[src/rtl/lib_cpu.sv]
// Shared encodings for the multicycle MIPS controller.
//   opcode_e    : instr[31:26] values the main FSM recognises
//   mc_state_e  : main control FSM states
//   ALUOP_*     : alu_op encodings consumed by the ALU decoder
//   SRCB_*      : ALU B-operand mux selects
//   PCSRC_*     : PC source mux selects
//   ctrl_word_t : everything the output decoder produces for one state
package lib_cpu;

  typedef enum logic [5:0] {
    OP_RTYPE = 6'b000000,
    OP_LW    = 6'b100011,
    OP_SW    = 6'b101011,
    OP_BEQ   = 6'b000100,
    OP_ADDI  = 6'b001000,
    OP_J     = 6'b000010
  } opcode_e;

  typedef enum logic [3:0] {
    S_FETCH   = 4'd0,
    S_DECODE  = 4'd1,
    S_MEMADR  = 4'd2,
    S_MEMRD   = 4'd3,
    S_MEMWB   = 4'd4,
    S_MEMWR   = 4'd5,
    S_EXECUTE = 4'd6,
    S_ALUWB   = 4'd7,
    S_BRANCH  = 4'd8,
    S_ADDIEX  = 4'd9,
    S_ADDIWB  = 4'd10,
    S_JEX     = 4'd11,
    S_TRAP    = 4'd12
  } mc_state_e;

  localparam logic [1:0] ALUOP_ADD   = 2'b00;
  localparam logic [1:0] ALUOP_SUB   = 2'b01;
  localparam logic [1:0] ALUOP_FUNCT = 2'b10;

  localparam logic [1:0] SRCB_B     = 2'b00;
  localparam logic [1:0] SRCB_FOUR  = 2'b01;
  localparam logic [1:0] SRCB_IMM   = 2'b10;
  localparam logic [1:0] SRCB_IMMSH = 2'b11;

  localparam logic [1:0] PCSRC_ALU    = 2'b00;
  localparam logic [1:0] PCSRC_ALUOUT = 2'b01;
  localparam logic [1:0] PCSRC_JUMP   = 2'b10;

  typedef struct packed {
    logic       mem_req;
    logic       mem_write;
    logic       i_or_d;
    logic       ir_write;
    logic       pc_write;
    logic       branch;
    logic       reg_write;
    logic       reg_dst;
    logic       mem_to_reg;
    logic       alu_src_a;
    logic [1:0] alu_src_b;
    logic [1:0] alu_op;
    logic [1:0] pc_src;
    logic       retire;
    logic       halted;
  } ctrl_word_t;

endpackage

[src/rtl/mc_out_dec.sv]
// Output decoder for the main control FSM: state + memory ready -> control word.
// Ports:
//   state_i     current FSM state
//   mem_ready_i memory completes the access this cycle (already blocked during reset by the top)
//   ctrl_o      decoded control word; every field not set by a state stays 0
module mc_out_dec
  import lib_cpu::*;
(
  input  mc_state_e  state_i,
  input  logic       mem_ready_i,
  output ctrl_word_t ctrl_o
);

  always_comb begin
    ctrl_o = '0;
    case (state_i)
      S_FETCH: begin
        ctrl_o.mem_req   = 1'b1;
        ctrl_o.alu_src_b = SRCB_FOUR;
        ctrl_o.alu_op    = ALUOP_ADD;
        ctrl_o.pc_src    = PCSRC_ALU;
        // IR and PC only move on the cycle the fetch actually completes
        ctrl_o.ir_write  = mem_ready_i;
        ctrl_o.pc_write  = mem_ready_i;
      end
      S_DECODE: begin
        ctrl_o.alu_src_b = SRCB_IMMSH;
        ctrl_o.alu_op    = ALUOP_ADD;
      end
      S_MEMADR, S_ADDIEX: begin
        ctrl_o.alu_src_a = 1'b1;
        ctrl_o.alu_src_b = SRCB_IMM;
        ctrl_o.alu_op    = ALUOP_ADD;
      end
      S_MEMRD: begin
        ctrl_o.mem_req = 1'b1;
        ctrl_o.i_or_d  = 1'b1;
      end
      S_MEMWB: begin
        ctrl_o.reg_write  = 1'b1;
        ctrl_o.mem_to_reg = 1'b1;
        ctrl_o.retire     = 1'b1;
      end
      S_MEMWR: begin
        ctrl_o.mem_req   = 1'b1;
        ctrl_o.mem_write = 1'b1;
        ctrl_o.i_or_d    = 1'b1;
        ctrl_o.retire    = mem_ready_i;
      end
      S_EXECUTE: begin
        ctrl_o.alu_src_a = 1'b1;
        ctrl_o.alu_src_b = SRCB_B;
        ctrl_o.alu_op    = ALUOP_FUNCT;
      end
      S_ALUWB: begin
        ctrl_o.reg_write = 1'b1;
        ctrl_o.reg_dst   = 1'b1;
        ctrl_o.retire    = 1'b1;
      end
      S_BRANCH: begin
        ctrl_o.alu_src_a = 1'b1;
        ctrl_o.alu_src_b = SRCB_B;
        ctrl_o.alu_op    = ALUOP_SUB;
        ctrl_o.pc_src    = PCSRC_ALUOUT;
        ctrl_o.branch    = 1'b1;
        ctrl_o.retire    = 1'b1;
      end
      S_ADDIWB: begin
        ctrl_o.reg_write = 1'b1;
        ctrl_o.retire    = 1'b1;
      end
      S_JEX: begin
        ctrl_o.pc_src   = PCSRC_JUMP;
        ctrl_o.pc_write = 1'b1;
        ctrl_o.retire   = 1'b1;
      end
      S_TRAP: begin
        ctrl_o.halted = 1'b1;
      end
      default: ctrl_o = '0;
    endcase
  end

endmodule

[src/rtl/mc_main_fsm.sv]
// Main control FSM of the multicycle MIPS core. Sequences the shared ALU, the shared
// memory port and the IR/PC/register-file strobes, 3-5 states per instruction, with a
// memory ready handshake and a sticky trap on unknown opcodes.
// Ports:
//   clk, reset           core clock; asynchronous active-high reset to FETCH
//   op                   instr[31:26] from IR (stable from DECODE to end of instruction)
//   zero                 ALU zero flag, qualifies the branch
//   mem_ready            memory finishes the current access this cycle
//   mem_req .. pc_src    datapath controls, decoded from state
//   retire               one-cycle pulse in the last state of each instruction
//   halted               FSM sits in TRAP
module mc_main_fsm
  import lib_cpu::*;
(
  input  logic       clk,
  input  logic       reset,
  input  logic [5:0] op,
  input  logic       zero,
  input  logic       mem_ready,
  output logic       mem_req,
  output logic       mem_write,
  output logic       i_or_d,
  output logic       ir_write,
  output logic       pc_en,
  output logic       reg_write,
  output logic       reg_dst,
  output logic       mem_to_reg,
  output logic       alu_src_a,
  output logic [1:0] alu_src_b,
  output logic [1:0] alu_op,
  output logic [1:0] pc_src,
  output logic       retire,
  output logic       halted
);

  mc_state_e  state_q, state_d;
  ctrl_word_t ctrl;
  logic       ready_eff;

  always_ff @(posedge clk or posedge reset) begin
    if (reset) state_q <= S_FETCH;
    else       state_q <= state_d;
  end

  always_comb begin
    state_d = state_q;
    case (state_q)
      S_FETCH:   if (mem_ready) state_d = S_DECODE;
      S_DECODE: begin
        case (op)
          OP_LW, OP_SW: state_d = S_MEMADR;
          OP_RTYPE:     state_d = S_EXECUTE;
          OP_BEQ:       state_d = S_BRANCH;
          OP_ADDI:      state_d = S_ADDIEX;
          OP_J:         state_d = S_JEX;
          default:      state_d = S_TRAP;
        endcase
      end
      // only LW and SW reach MEMADR, and IR keeps op stable
      S_MEMADR:  state_d = (op == OP_SW) ? S_MEMWR : S_MEMRD;
      S_MEMRD:   if (mem_ready) state_d = S_MEMWB;
      S_MEMWB:   state_d = S_FETCH;
      S_MEMWR:   if (mem_ready) state_d = S_FETCH;
      S_EXECUTE: state_d = S_ALUWB;
      S_ALUWB:   state_d = S_FETCH;
      S_BRANCH:  state_d = S_FETCH;
      S_ADDIEX:  state_d = S_ADDIWB;
      S_ADDIWB:  state_d = S_FETCH;
      S_JEX:     state_d = S_FETCH;
      S_TRAP:    state_d = S_TRAP;
      default:   state_d = S_FETCH;
    endcase
  end

  // While reset is held the state is FETCH, whose only ready-dependent outputs are
  // strobes; masking ready keeps every strobe low in the reset cycle.
  assign ready_eff = mem_ready & ~reset;

  mc_out_dec u_out_dec (
    .state_i     (state_q),
    .mem_ready_i (ready_eff),
    .ctrl_o      (ctrl)
  );

  assign mem_req    = ctrl.mem_req;
  assign mem_write  = ctrl.mem_write;
  assign i_or_d     = ctrl.i_or_d;
  assign ir_write   = ctrl.ir_write;
  assign pc_en      = ctrl.pc_write | (ctrl.branch & zero);
  assign reg_write  = ctrl.reg_write;
  assign reg_dst    = ctrl.reg_dst;
  assign mem_to_reg = ctrl.mem_to_reg;
  assign alu_src_a  = ctrl.alu_src_a;
  assign alu_src_b  = ctrl.alu_src_b;
  assign alu_op     = ctrl.alu_op;
  assign pc_src     = ctrl.pc_src;
  assign retire     = ctrl.retire;
  assign halted     = ctrl.halted;

endmodule
[config.mk]
export PLATFORM = ihp-sg13g2
export DESIGN_NAME = mc_main_fsm
export DESIGN_NICKNAME = d
export VERILOG_FILES = /design/src/rtl/lib_cpu.sv /design/src/rtl/mc_out_dec.sv /design/src/rtl/mc_main_fsm.sv
export SDC_FILE = /design/constraint.sdc
export NUM_CORES = 1
export LEC_CHECK = 0
export ABC_CLOCK_PERIOD_IN_PS = 2100
export BUFFER_PORTS_ARGS = -buffer_cell sg13g2_buf_4
export CAP_MARGIN = 20
export CORE_AREA = 18 18 81 84
export CTS_CLUSTER_DIAMETER = 80
export CTS_CLUSTER_SIZE = 4
export DETAILED_ROUTE_END_ITERATION = 8
export DIE_AREA = 0 0 99 102
export PLACE_DENSITY = 0.47
export SYNTH_ARGS = -nofsm -noshare
export SYNTH_HDL_FRONTEND = slang
export SYNTH_SLANG_ARGS = --single-unit
export TNS_END_PERCENT = 10
[constraint.sdc]
create_clock -name clk -period 2.1 [get_ports clk]
set_input_delay 0.42 -clock clk [delete_from_list [all_inputs] [get_ports clk]]
set_output_delay 0.42 -clock clk [all_outputs]
set_load 0.05 [all_outputs]
==> results.txt, run 1 <==
The number of routed nets with antenna violations is 0. The kind of cell adding the most delay to the critical path is buffers and inverters. TritonCTS built the clock tree. For this run, the post-layout net count is 139. The required time of the worst setup path came out at 1.68 ns.

The wire length on Metal4 is 1 um. The number of max-fanout violations in the final report is 0. The slew at the pin closest to its max-slew limit is 0.174 ns.

The wire length after detailed routing came out at 2710 um. The maximum number of pins on one net before global-route repair is 9. The clock tree skew after final layout is 0.000887 ns. The antenna cell count is 0. In the finished design, the share of the clock period the worst path needs comes to 74.4%.

The total of hold buffers inserted after clock tree synthesis is 0. The number of sinks driven by the clock tree is 4. The number of H-tree levels is 1. The number of input and output port buffers inserted is 26. The relative max-transition margin came out at 93.1%. The number of flip-flops in the largest register came out at 4. The worst-path cell with the longest stage delay is dfrbpq_1. In the final layout, the registers with the most flip-flops are state_q: 4 flops. The mean post-synth cell area came out at 11.0 um2. The number of buffers and inverters on the critical path came out at 3. The count of inserted tapcells is 0.

The highest ir drop seen on vdd came out at 1840 uV. Setup repair after global routing left no endpoint under its margin. The initial core utilization came out at 26.0%. The via count is 689.

The flow ran to the end, and the final reports show no timing, DRC or antenna violations. The chip height is 102 um. The worst endpoint data arrival time is 1.14 ns.

The final cell area excluding filler cells is 1420 um2. The insertion delay to the later sink of the worst-skew pair is 0.14 ns. The initialized floorplan defines 17 standard-cell rows. After detailed routing, the Metal3 layer carries 1100 um of wire. The largest total area in the synthesized netlist belongs to dfrbpq_1. The placed cell area is 1390 um2.

The reported leakage power came out at 166 nW. The number of nets in the synthesized netlist is 105. The layout cell share with drive strength beyond 1 came out at 25.2%.

After detailed routing, the wire length on Metal2 is 1610 um. The number of warnings reported in the yosys synthesis log is 1. After synthesis, the largest area contributor takes up 18.8% of total cell area. The final count of pins violating max slew is 0. The I/O pin total is 27. The number of CTS-inserted buffers is 3. Routability-driven placement finished with a final weighted congestion of 0.493. Synthesis instantiated 25 different standard cells from the library.

The gate count of the mapped netlist came out at 95. The detailed router finished its first iteration with 54 violations. Clock-pin slew was measured on the worst setup and hold paths at 0.03 ns.

After global routing the overflow that remains totals 0. The number of synthesized register bits came out at 4. The number of failing hold endpoints at the final stage came to 0. Yosys attributes the largest share of cell area to dfrbpq_1 19%, o21ai_1 12%, nor2_1 11%. The category of the most critical setup path is reg2out. The post-cts repair resize count is 0.

STA classifies the critical path endpoint as an output port. The detailed placement HPWL is 2340 um. The width of the chip is 99 um. The via density per instance came out at 5.43. The setup TNS after final layout came out at 0 ns.

The final-report setup violation count came out at 0. The final-layout fill cell count came out at 293. The summed instance area of the synthesized netlist came out at 1040 um2. The first-pass GRT wire length came out at 4460 um. The initial antenna violation count is 0. No sink is reached through more buffers than the 2 on the longest clock path.

The per-cell routed wire length is 21.3 um. The minimum period implied by the final worst setup slack came out at 1.56 ns. Of all nets on the critical path, the largest fanout is 6.

The placeable core region came out at 4010 um2. The sequential fraction of the synthesis area came out at 18.8%. The most used cell along the critical path is buf_1. The overall fraction of global-route tracks in use is 3.87%. The number of post-CTS setup repair buffers is 0. The number of global-route vias before repair is 729. The signal on the critical path passes through buf_1, buf_1, nand2b_1, o21ai_1, and2_1, buf_4.

The longest individual stage delay on the worst path is 0.21 ns. After detailed routing, the number of remaining DRC violations is 0. Yosys instantiated no cell more often than nor2_1. Counting flops per register, the top entry is state_q. The root buffer selected by CTS is buf_2. The power per unit of standard cell area is 552 nW/um2. The min-delay analysis places its worst path in the category reg2reg. The number of iterations in the first detailed-routing pass is 4.

The predominant post-synthesis flop cell is dfrbpq_1. The post-synthesis to final-layout area growth is 36.2%. The max-cap check violation count came out at 0. The die area is 10100 um2. By count the netlist is led by 16 x nor2_1, 14 x o21ai_1, 11 x nand2b_1, 9 x a21oi_1, 7 x nor3_1.

The critical path startpoint category is a flop. The highest achievable clock rate is 640 MHz.
## cell type report
cell class | count | area (um2) | share of cell area, %
flip-flops and latches | 4 | 196 | 13.8
repair buffers | 36 | 450 | 31.7
multi-input cells | 82 | 735 | 51.7
inverters | 2 | 12.7 | 0.894
clock buffers | 3 | 27.2 | 1.92
## path summary, 6_finish.rpt
check	slack, ns	depth (start not counted)	from	endpoint
min	0.41	2	state_q[0]	state_q[2]
min reg2reg	0.41	2	state_q[0]	state_q[2]
max	0.54	6	state_q[1]	alu_src_b[1]
max in group asynchronous	1.51	2	reset	state_q[2]
max reg2reg	1.02	6	state_q[2]	state_q[2]
min in group asynchronous	0.56	2	reset	state_q[3]
## per-layer routing
metal   global-route usage, %  vias to the layer above  share of wire [%]
Metal1                      -                      384                  -
Metal2                   9.92                      303                 59
Metal3                   5.95                        2                 40
Metal4                      0                        0              0.037
Metal5                      0                        -                  0
## where the power goes
part           internal [W]  total [W]  switching (W)
clock             0.0000279  0.0000480      0.0000200
sequential         0.000142   0.000160      0.0000179
combinational      0.000212   0.000576       0.000364
## worst reg2reg max path, stage delays in order (launching register included)
cell and delay (ns):
dfrbpq_1 0.22, buf_1 0.17, buf_1 0.15, nand2b_1 0.10, o21ai_1 0.12, a21oi_1 0.10
o21ai_1 0.09
## metrics by stage
| step | worst slack (ns) | total power, W | instances | hold slack (ns) | util [%] |
|---|---|---|---|---|---|
| floorplan | 0.522 | 0.000575 | 95 | 0.382 | - |
| global placement | 0.596 | 0.000746 | 124 | 0.391 | 34.8 |
| detailed placement | 0.582 | 0.000745 | 124 | 0.400 | 34.8 |
| CTS | 0.539 | 0.000793 | 127 | 0.408 | 35.4 |
| global route | 0.428 | 0.000847 | 127 | 0.461 | 35.4 |
| finish | 0.537 | 0.000784 | 127 | 0.406 | 35.4 |
## placed cells by master (no fill, tap or decap), drive strengths merged
cell type  netlist  routed
a21o             1       1
a21oi            9       9
and2             3       3
and3             2       2
buf              7      39
dfrbpq           4       4
inv              2       2
nand2            4       4
nand2b          11      11
nand3            3       3
nand3b           1       1
nor2            17      17
nor2b            5       5
nor3             7       7
nor4             1       1
o21ai           14      14
or2              2       2
or3              1       1
xor2             1       1
## cell families (layout without fill, tap and decap cells)
logic type      count (synthesis)  in the layout  synth area share (%)
simple gates                   57             57                  47.8
flops                           4              4                  18.8
xor+xnor                        1              1                  1.39
buf+inv                         9             41                  10.8
compound gates                 24             24                  21.2
Power figures use the tool's default switching activity.
==> inputs of run 2 (changes only) <==
--- a/config.mk
+++ b/config.mk
@@ -5,7 +5,8 @@
 export SDC_FILE = /design/constraint.sdc
 export NUM_CORES = 1
 export LEC_CHECK = 0
-export ABC_CLOCK_PERIOD_IN_PS = 2100
+export ABC_AREA = 1
+export ABC_CLOCK_PERIOD_IN_PS = 1600
 export BUFFER_PORTS_ARGS = -buffer_cell sg13g2_buf_4
 export CAP_MARGIN = 20
 export CORE_AREA = 18 18 81 84
@@ -13,7 +14,7 @@
 export CTS_CLUSTER_SIZE = 4
 export DETAILED_ROUTE_END_ITERATION = 8
 export DIE_AREA = 0 0 99 102
-export PLACE_DENSITY = 0.47
+export PLACE_DENSITY = 0.45
 export SYNTH_ARGS = -nofsm -noshare
 export SYNTH_HDL_FRONTEND = slang
 export SYNTH_SLANG_ARGS = --single-unit
==> constraint.sdc (replaced) <==
create_clock -name clk -period 1.6 [get_ports clk]
set_input_delay 0.32 -clock clk [delete_from_list [all_inputs] [get_ports clk]]
set_output_delay 0.32 -clock clk [all_outputs]
set_load 0.05 [all_outputs]
==> run 2 against run 1 <==
Flip-flop and latch count unchanged. Final area is 2.9% lower. Count of clock-buffer cells in the layout unchanged. Combinational power grew 35%. Worst hold slack lost 0.038 ns. Utilization is 1.0 points lower. Synthesized cell count rose by 7.4%. Global-route usage is essentially flat. Worst setup slack got worse by 0.29 ns.
==> results.txt, run 2 <==
The mean post-synth cell area came out at 9.62 um2 (was 11.0 um2). The detailed placement HPWL is 2320 um (was 2340 um). The register bank with the most flops is state_q (unchanged). The share of the synthesized area in the top cell type came out at 20.0% (was 18.8%). The highest achievable clock rate is 740 MHz. The per-cell routed wire length is 19.8 um (was 21.3 um). The number of post-CTS setup repair buffers is 0 (unchanged). The max-cap check violation count came out at 0 (unchanged). The net count reported at finish is 142 (was 139).

Most frequent cells in the layout: 26 x buf_4, 23 x nor2_1, 18 x inv_1 (was 26 x buf_4, 16 x nor2_1, 14 x o21ai_1). The first-iteration detailed-routing DRC count came out at 33 (was 54). The number of flip-flops in the largest register came out at 4 (unchanged). The worst min-delay path class is reg2reg (unchanged). The required time of the worst setup path is 1.28 ns (was 1.68 ns). The maximum clock insertion buffer count is 2 (unchanged).

The highest ir drop seen on vdd came out at 3110 uV (was 1840 uV). The relative max-transition margin is 93.6% (was 93.1%). The number of synthesized register bits was 4 (unchanged). The number of H-tree levels came out at 1 (unchanged). The initial antenna violation count came out at 0 (unchanged). The dominant cell type by area after synthesis is dfrbpq_1 (unchanged). The number of global-route vias before repair is 702 (was 729). The category of the most critical setup path was reg2out (unchanged). The via count was 663 (was 689). The setup TNS after final layout is 0 ns (unchanged). RSZ-0062 raised after global routing: no (unchanged). The predominant post-synthesis flop cell is dfrbpq_1 (unchanged).

The maximum fanout count along the critical path came out at 4 (was 6). The dominant cell by count in the synthesized netlist was nor2_1 (unchanged). The final count of pins violating max slew was 0 (unchanged). The cell total after placement came to 127 (was 124). The wire length on Metal4 is 60 um (was 1 um).

The overall fraction of global-route tracks in use is 3.85% (was 3.87%). The clock tree from TritonCTS was done (unchanged). The width of the chip is 99 um (unchanged). The number of CTS-inserted buffers came out at 3 (unchanged). The via density per instance came to 5.10 (was 5.43). The post-cts repair resize count is 0 (unchanged). Largest registers: state_q: 4 flops (unchanged). The post-detailed-route DRC marker count is 0 (unchanged). The chip height came out at 102 um (unchanged). The reported leakage power is 168 nW (was 166 nW). The total overflow reported by the global router was 0 (unchanged). The wire length after detailed routing was 2580 um (was 2710 um). The final-report setup violation count came to 0 (unchanged). The critical path startpoint category is a flop (unchanged).

Most frequent cells after synthesis: 23 x nor2_1, 18 x inv_1, 17 x nand2_1, 7 x nand3_1 (was 16 x nor2_1, 14 x o21ai_1, 11 x nand2b_1, 9 x a21oi_1, 7 x nor3_1). The setup slack of the critical path after layout came out at 0.248 ns (was 0.537 ns). The layout cell share with drive strength beyond 1 is 36.2% (was 25.2%). The category of the worst setup path capture point is an output port (unchanged). Status: completed (unchanged). The Metal3 wire length came to 1210 um (was 1100 um). The number of warnings reported in the yosys synthesis log was 1 (unchanged). The non-filler instance count after layout came out at 130 (was 127). The fraction of power consumed by combinational cells is 72.4% (was 73.5%). The power per unit of standard cell area came out at 780 nW/um2 (was 552 nW/um2). The number of distinct library cell variants in the gate-level netlist after synthesis is 19 (was 25). The minimum period implied by the final worst setup slack is 1.35 ns. The number of failing hold endpoints at the final stage is 0 (unchanged).

The net switching share of the total power is 52.7% (was 51.3%). The worst hold margin is 0.368 ns (was 0.406 ns). Largest cells by area after synthesis: dfrbpq_1 20%, nor2_1 17%, nand2_1 13% (was dfrbpq_1 19%, o21ai_1 12%, nor2_1 11%). The root buffer selected by CTS is buf_2 (unchanged). The clock-pin slew reported for the worst setup and hold paths after clock tree synthesis is 0.03 ns (about the same). The power share of the clock group is 5.5% (was 6.1%).

The first-pass GRT wire length was 4250 um (was 4460 um). The number of nets in the synthesized netlist came to 112 (was 105). The sequential fraction of the synthesis area is 20.0% (was 18.8%).

The insertion delay to the later sink of the worst-skew pair is 0.13 ns (was 0.14 ns). The initial core utilization was 24.5% (was 26.0%). The I/O pin total was 27 (unchanged). The die area came to 10100 um2 (unchanged). The placeable core region is 4010 um2 (unchanged). The clock tree skew after final layout came out at 0.0000954 ns (was 0.000887 ns). The leading cell type in the layout, fill and taps excluded was buf_4 (unchanged).

The number of core rows is 17 (unchanged). The number of input and output port buffers inserted is 26 (unchanged). The worst slack after detailed placement is 0.384 ns (was 0.582 ns).

The number of iterations in the first detailed-routing pass is 4 (unchanged). The worst endpoint data arrival time is 1.03 ns (was 1.14 ns). The wire length the detailed router placed on Metal2 is 1300 um (was 1610 um).

The number of sinks driven by the clock tree came out at 4 (unchanged). The portion of total power attributed to sequential cells is 22.1% (was 20.4%). The count of inserted tapcells is 0 (unchanged). The post-synthesis to final-layout area growth is 40.5% (was 36.2%). The summed instance area of the synthesized netlist came out at 982 um2 (was 1040 um2). The antenna cell count came out at 0 (unchanged). The maximum number of pins on one net before global-route repair is 8 (was 9).

The period utilization is 84.5%. The cell internal power dissipation is 0.000508 W (was 0.000381 W). The number of routed nets with antenna violations is 0 (unchanged). The routability-driven placement congestion ratio was 0.491 (was 0.493). The total of hold buffers inserted after clock tree synthesis came out at 0 (unchanged). The number of max-fanout violations in the final report was 0 (unchanged). The slew at the pin closest to its max-slew limit came out at 0.161 ns (was 0.174 ns). The gate count of the mapped netlist came out at 102 (was 95). The switching power total is 0.000567 W (was 0.000402 W). The total power came to 0.00108 W (was 0.000784 W).
[run 2: cell types whose count changed in the layout (fill, tap and decap cells not counted), moves of 5 or more]
| cell | change |
|---|---|
| nor2_2 | +5 |
| inv_1 | +17 |
| nor2_1 | +7 |
| nand2_1 | +13 |
| buf_1 | -10 |
| o21ai_1 | -11 |
| nand2_2 | +6 |
| nor3_1 | -5 |
| nand2b_1 | -10 |
[run 2: per-layer routing]
metal,part of all wire [%],up-vias,GRT usage (%)
Metal2,51,289,10.2
Metal3,47,9,5.69
Metal4,2.3,0,0
Metal5,0,-,0
Metal1,-,365,-
[run 2: worst paths after layout]
kind | end | startpoint | slack (ns) | depth (start not counted)
worst max register to register | state_q[0] | state_q[2] | 0.63 | 8
max in group asynchronous | state_q[3] | reset | 1.08 | 2
worst min register to register | state_q[1] | state_q[1] | 0.37 | 2
min in group asynchronous | state_q[2] | reset | 0.50 | 2
worst max-delay path | pc_en | state_q[3] | 0.25 | 7
worst min-delay path | state_q[1] | state_q[1] | 0.37 | 2
[run 2: critical path, cell delays in order, from the launching register on]
cell and delay [ns]:
dfrbpq_1 0.22, inv_1 0.07, nor2_1 0.08, inv_1 0.10, nor2_1 0.15, a21oi_1 0.10, nand2b_1 0.05, buf_4 0.12
[run 2: stage by stage]
step / cell area [um2] / utilization [%]
after detailed placement: 1350 / 33.7
final: 1380 / 34.4
after floorplan: 982 / -
after global routing: 1380 / 34.4
after CTS: 1380 / 34.4
after global placement: 1350 / 33.7
[run 2: power groups by stage]
stage	combinational, W	sequential, W	clock (W)
global placement	0.000793	0.000238	0
global route	0.000848	0.000244	0.0000682
finish	0.000778	0.000237	0.0000596
floorplan	0.000534	0.000229	0
detailed placement	0.000789	0.000239	0
CTS	0.000792	0.000238	0.0000616
[run 2: final cells by class]
type                    instances  area [um2]
clock buffers                   3        27.2
fillers                       298        2630
inverters                      21         123
multi-input cells              76         655
flip-flops and latches          4         196
repair buffers                 26         377
[run 2: cell families after synthesis]
group | after synthesis | synth area share, %
AND/OR/NAND/NOR | 68 | 59.3
flip-flops | 4 | 20.0
buffers and inverters | 22 | 13.3
AO/OA/AOI/OAI | 8 | 7.39
==> inputs of run 3 (changes only) <==
--- a/config.mk
+++ b/config.mk
@@ -6,7 +6,7 @@
 export NUM_CORES = 1
 export LEC_CHECK = 0
 export ABC_AREA = 1
-export ABC_CLOCK_PERIOD_IN_PS = 1600
+export ABC_CLOCK_PERIOD_IN_PS = 1300
 export BUFFER_PORTS_ARGS = -buffer_cell sg13g2_buf_4
 export CAP_MARGIN = 20
 export CORE_AREA = 18 18 81 84
==> constraint.sdc (replaced) <==
create_clock -name clk -period 1.3 [get_ports clk]
set_input_delay 0.26 -clock clk [delete_from_list [all_inputs] [get_ports clk]]
set_output_delay 0.26 -clock clk [all_outputs]
set_load 0.05 [all_outputs]
==> run 3 against run 2 <==
Sequential share of layout area shrank 0.052 points. Sequential power grew 27%. Global-route usage is essentially flat. Cell count grew 0.77%. Via count shrank 1.2%. Flip-flop and latch count is the same. First-iteration DRC count is the same. Critical path depth shrank 2. Count of clock-buffer cells in the layout is the same. Final area grew 3.2%. Clock power grew 22%. Critical endpoint is now alu_src_b[1]. Largest cell class unchanged. Largest power group unchanged. Highest routed layer is now Metal3.
==> results.txt, run 3 (synthesis results as in run 2) <==
Status: completed (unchanged). The first-iteration detailed-routing DRC count was 33 (unchanged). The worst hold margin was 0.337 ns (was 0.368 ns).

The number of global-route vias before repair is 705 (was 702). The period utilization came out at 91.6%. The category of the most critical setup path is reg2out (unchanged). The number of routed nets with antenna violations is 0 (unchanged).

The via density per instance was 5.00 (was 5.10). The number of failing hold endpoints at the final stage is 0 (unchanged). The insertion delay to the later sink of the worst-skew pair came to 0.13 ns (about the same).

The first-pass GRT wire length is 4260 um (was 4250 um). The number of sinks driven by the clock tree is 4 (unchanged). The placeable core region came to 4010 um2 (unchanged). The number of input and output port buffers inserted came out at 26 (unchanged). The wire length after detailed routing is 2660 um (was 2580 um). The wire length the detailed router placed on Metal2 is 1490 um (was 1300 um). The I/O pin total is 27 (unchanged). The minimum period implied by the final worst setup slack is 1.19 ns. The worst endpoint data arrival time is 0.93 ns (was 1.03 ns). The final-layout fill cell count came out at 282 (was 298).

The maximum number of pins on one net before global-route repair is 8 (unchanged). The detailed placement HPWL came out at 2380 um (was 2320 um). The initial core utilization was 24.5% (unchanged). The max-cap check violation count is 0 (unchanged). The root buffer selected by CTS is buf_2 (unchanged). The setup TNS after final layout came out at 0 ns (unchanged). The final count of pins violating max slew came out at 0 (unchanged). The routability-driven placement congestion ratio is 0.492 (was 0.491). The register bank with the most flops is state_q (unchanged).

The net count reported at finish came out at 143 (was 142). The slew at the pin closest to its max-slew limit is 0.167 ns (was 0.161 ns). The initial antenna violation count is 0 (unchanged). The post-detailed-route DRC marker count came out at 0 (unchanged).

The Metal3 wire length is 1170 um (was 1210 um). The minimum setup slack among reg-to-reg paths is 0.35 ns (was 0.63 ns). The post-synthesis to final-layout area growth is 44.9% (was 40.5%). The count of inserted tapcells came out at 0 (unchanged). The number of CTS-inserted buffers is 3 (unchanged). The number of flip-flops in the largest register was 4 (unchanged). The number of max-fanout violations in the final report is 0 (unchanged). The clock-pin slew reported for the worst setup and hold paths after clock tree synthesis is 0.03 ns (about the same). The power per unit of standard cell area is 959 nW/um2 (was 780 nW/um2). The category of the worst setup path capture point is an output port (unchanged). The antenna cell count is 0 (unchanged).

The relative max-transition margin came out at 93.3% (was 93.6%). Largest registers: state_q: 4 flops (unchanged). The width of the chip was 99 um (unchanged).

The highest achievable clock rate is 840 MHz. The highest ir drop seen on vdd came to 6750 uV (was 3110 uV). The worst min-delay path class is reg2reg (unchanged).

The critical path startpoint category is a flop (unchanged). Most frequent cells in the layout: 26 x buf_4, 20 x nor2_1, 17 x inv_1, 17 x nand2_1, 9 x nor2_2 (was 26 x buf_4, 23 x nor2_1, 18 x inv_1). The clock tree skew after final layout is 0.00221 ns (was 0.0000954 ns).

The chip height is 102 um (unchanged). The number of core rows is 17 (unchanged). The per-cell routed wire length came out at 20.3 um (was 19.8 um). The clock tree from TritonCTS is done (unchanged). The number of H-tree levels came out at 1 (unchanged). The via count is 655 (was 663).

The wire length on Metal4 came out at 0 um (was 60 um). The maximum clock insertion buffer count is 2 (unchanged). The total overflow reported by the global router came out at 0 (unchanged). The overall fraction of global-route tracks in use is 3.84% (was 3.85%). The required time of the worst setup path came out at 1.04 ns (was 1.28 ns). The worst slack after detailed placement is 0.148 ns (was 0.384 ns). The layout cell share with drive strength beyond 1 came out at 43.5% (was 36.2%). The die area is 10100 um2 (unchanged).

The setup slack of the critical path after layout is 0.110 ns (was 0.248 ns). The final-report setup violation count came out at 0 (unchanged). The maximum fanout count along the critical path was 5 (was 4).

The leading cell type in the layout, fill and taps excluded is buf_4 (unchanged). The reported leakage power is 168 nW (about the same). The number of iterations in the first detailed-routing pass came out at 4 (unchanged).
## run 3: critical path, cell delays in order, from the launching register on
cell and delay, ns:
dfrbpq_2 0.23, inv_4 0.04, nor2_1 0.14, nand2_2 0.13
a21oi_1 0.10, buf_4 0.15
## run 3: layer usage
| layer | global-route usage (%) | part of all wire [%] | vias to the layer above |
|---|---|---|---|
| Metal1 | - | - | 369 |
| Metal2 | 10.4 | 56 | 286 |
| Metal3 | 5.46 | 44 | 0 |
| Metal5 | 0 | 0 | - |
| Metal4 | 0 | 0 | 0 |
## run 3: repair_timing
item | in CTS | in global routing
endpoints found under the setup margin | 0 | 3
setup buffers | 0 | 1
hold buffers | 0 | 0
gates resized for setup | 0 | 7
## run 3: cell type report
class	count	area [um2]	share of cell area, %
multi-input combinational	76	684	48.1
timing repair buffer	27	385	27.0
clock buffer	3	27.2	1.91
sequential	4	201	14.2
inverter	21	125	8.80
## run 3: final timing paths
path | startpoint | endpoint | cells after the start
max | state_q[1] | alu_src_b[1] | 5
min | state_q[2] | state_q[2] | 2
max reg2reg | state_q[1] | state_q[1] | 8
min reg2reg | state_q[2] | state_q[2] | 2
max in group asynchronous | reset | state_q[3] | 2
min in group asynchronous | reset | state_q[1] | 2
## run 3: power by group
group	internal, W	switching, W
Sequential	0.000249	0.0000522
Combinational	0.000349	0.000641
Clock	0.0000449	0.0000274
Total	0.000643	0.000721
## run 3: metrics by stage
| stage | cells | total power [W] | area, um2 | util, % |
|---|---|---|---|---|
| final | 131 | 0.00136 | 1420 | 35.5 |
| after global routing | 131 | 0.00147 | 1420 | 35.5 |
| after CTS | 130 | 0.00135 | 1390 | 34.8 |
| after detailed placement | 127 | 0.00128 | 1370 | 34.1 |
| after global placement | 127 | 0.00128 | 1370 | 34.1 |
| after floorplan | 102 | 0.000948 | 996 | - |
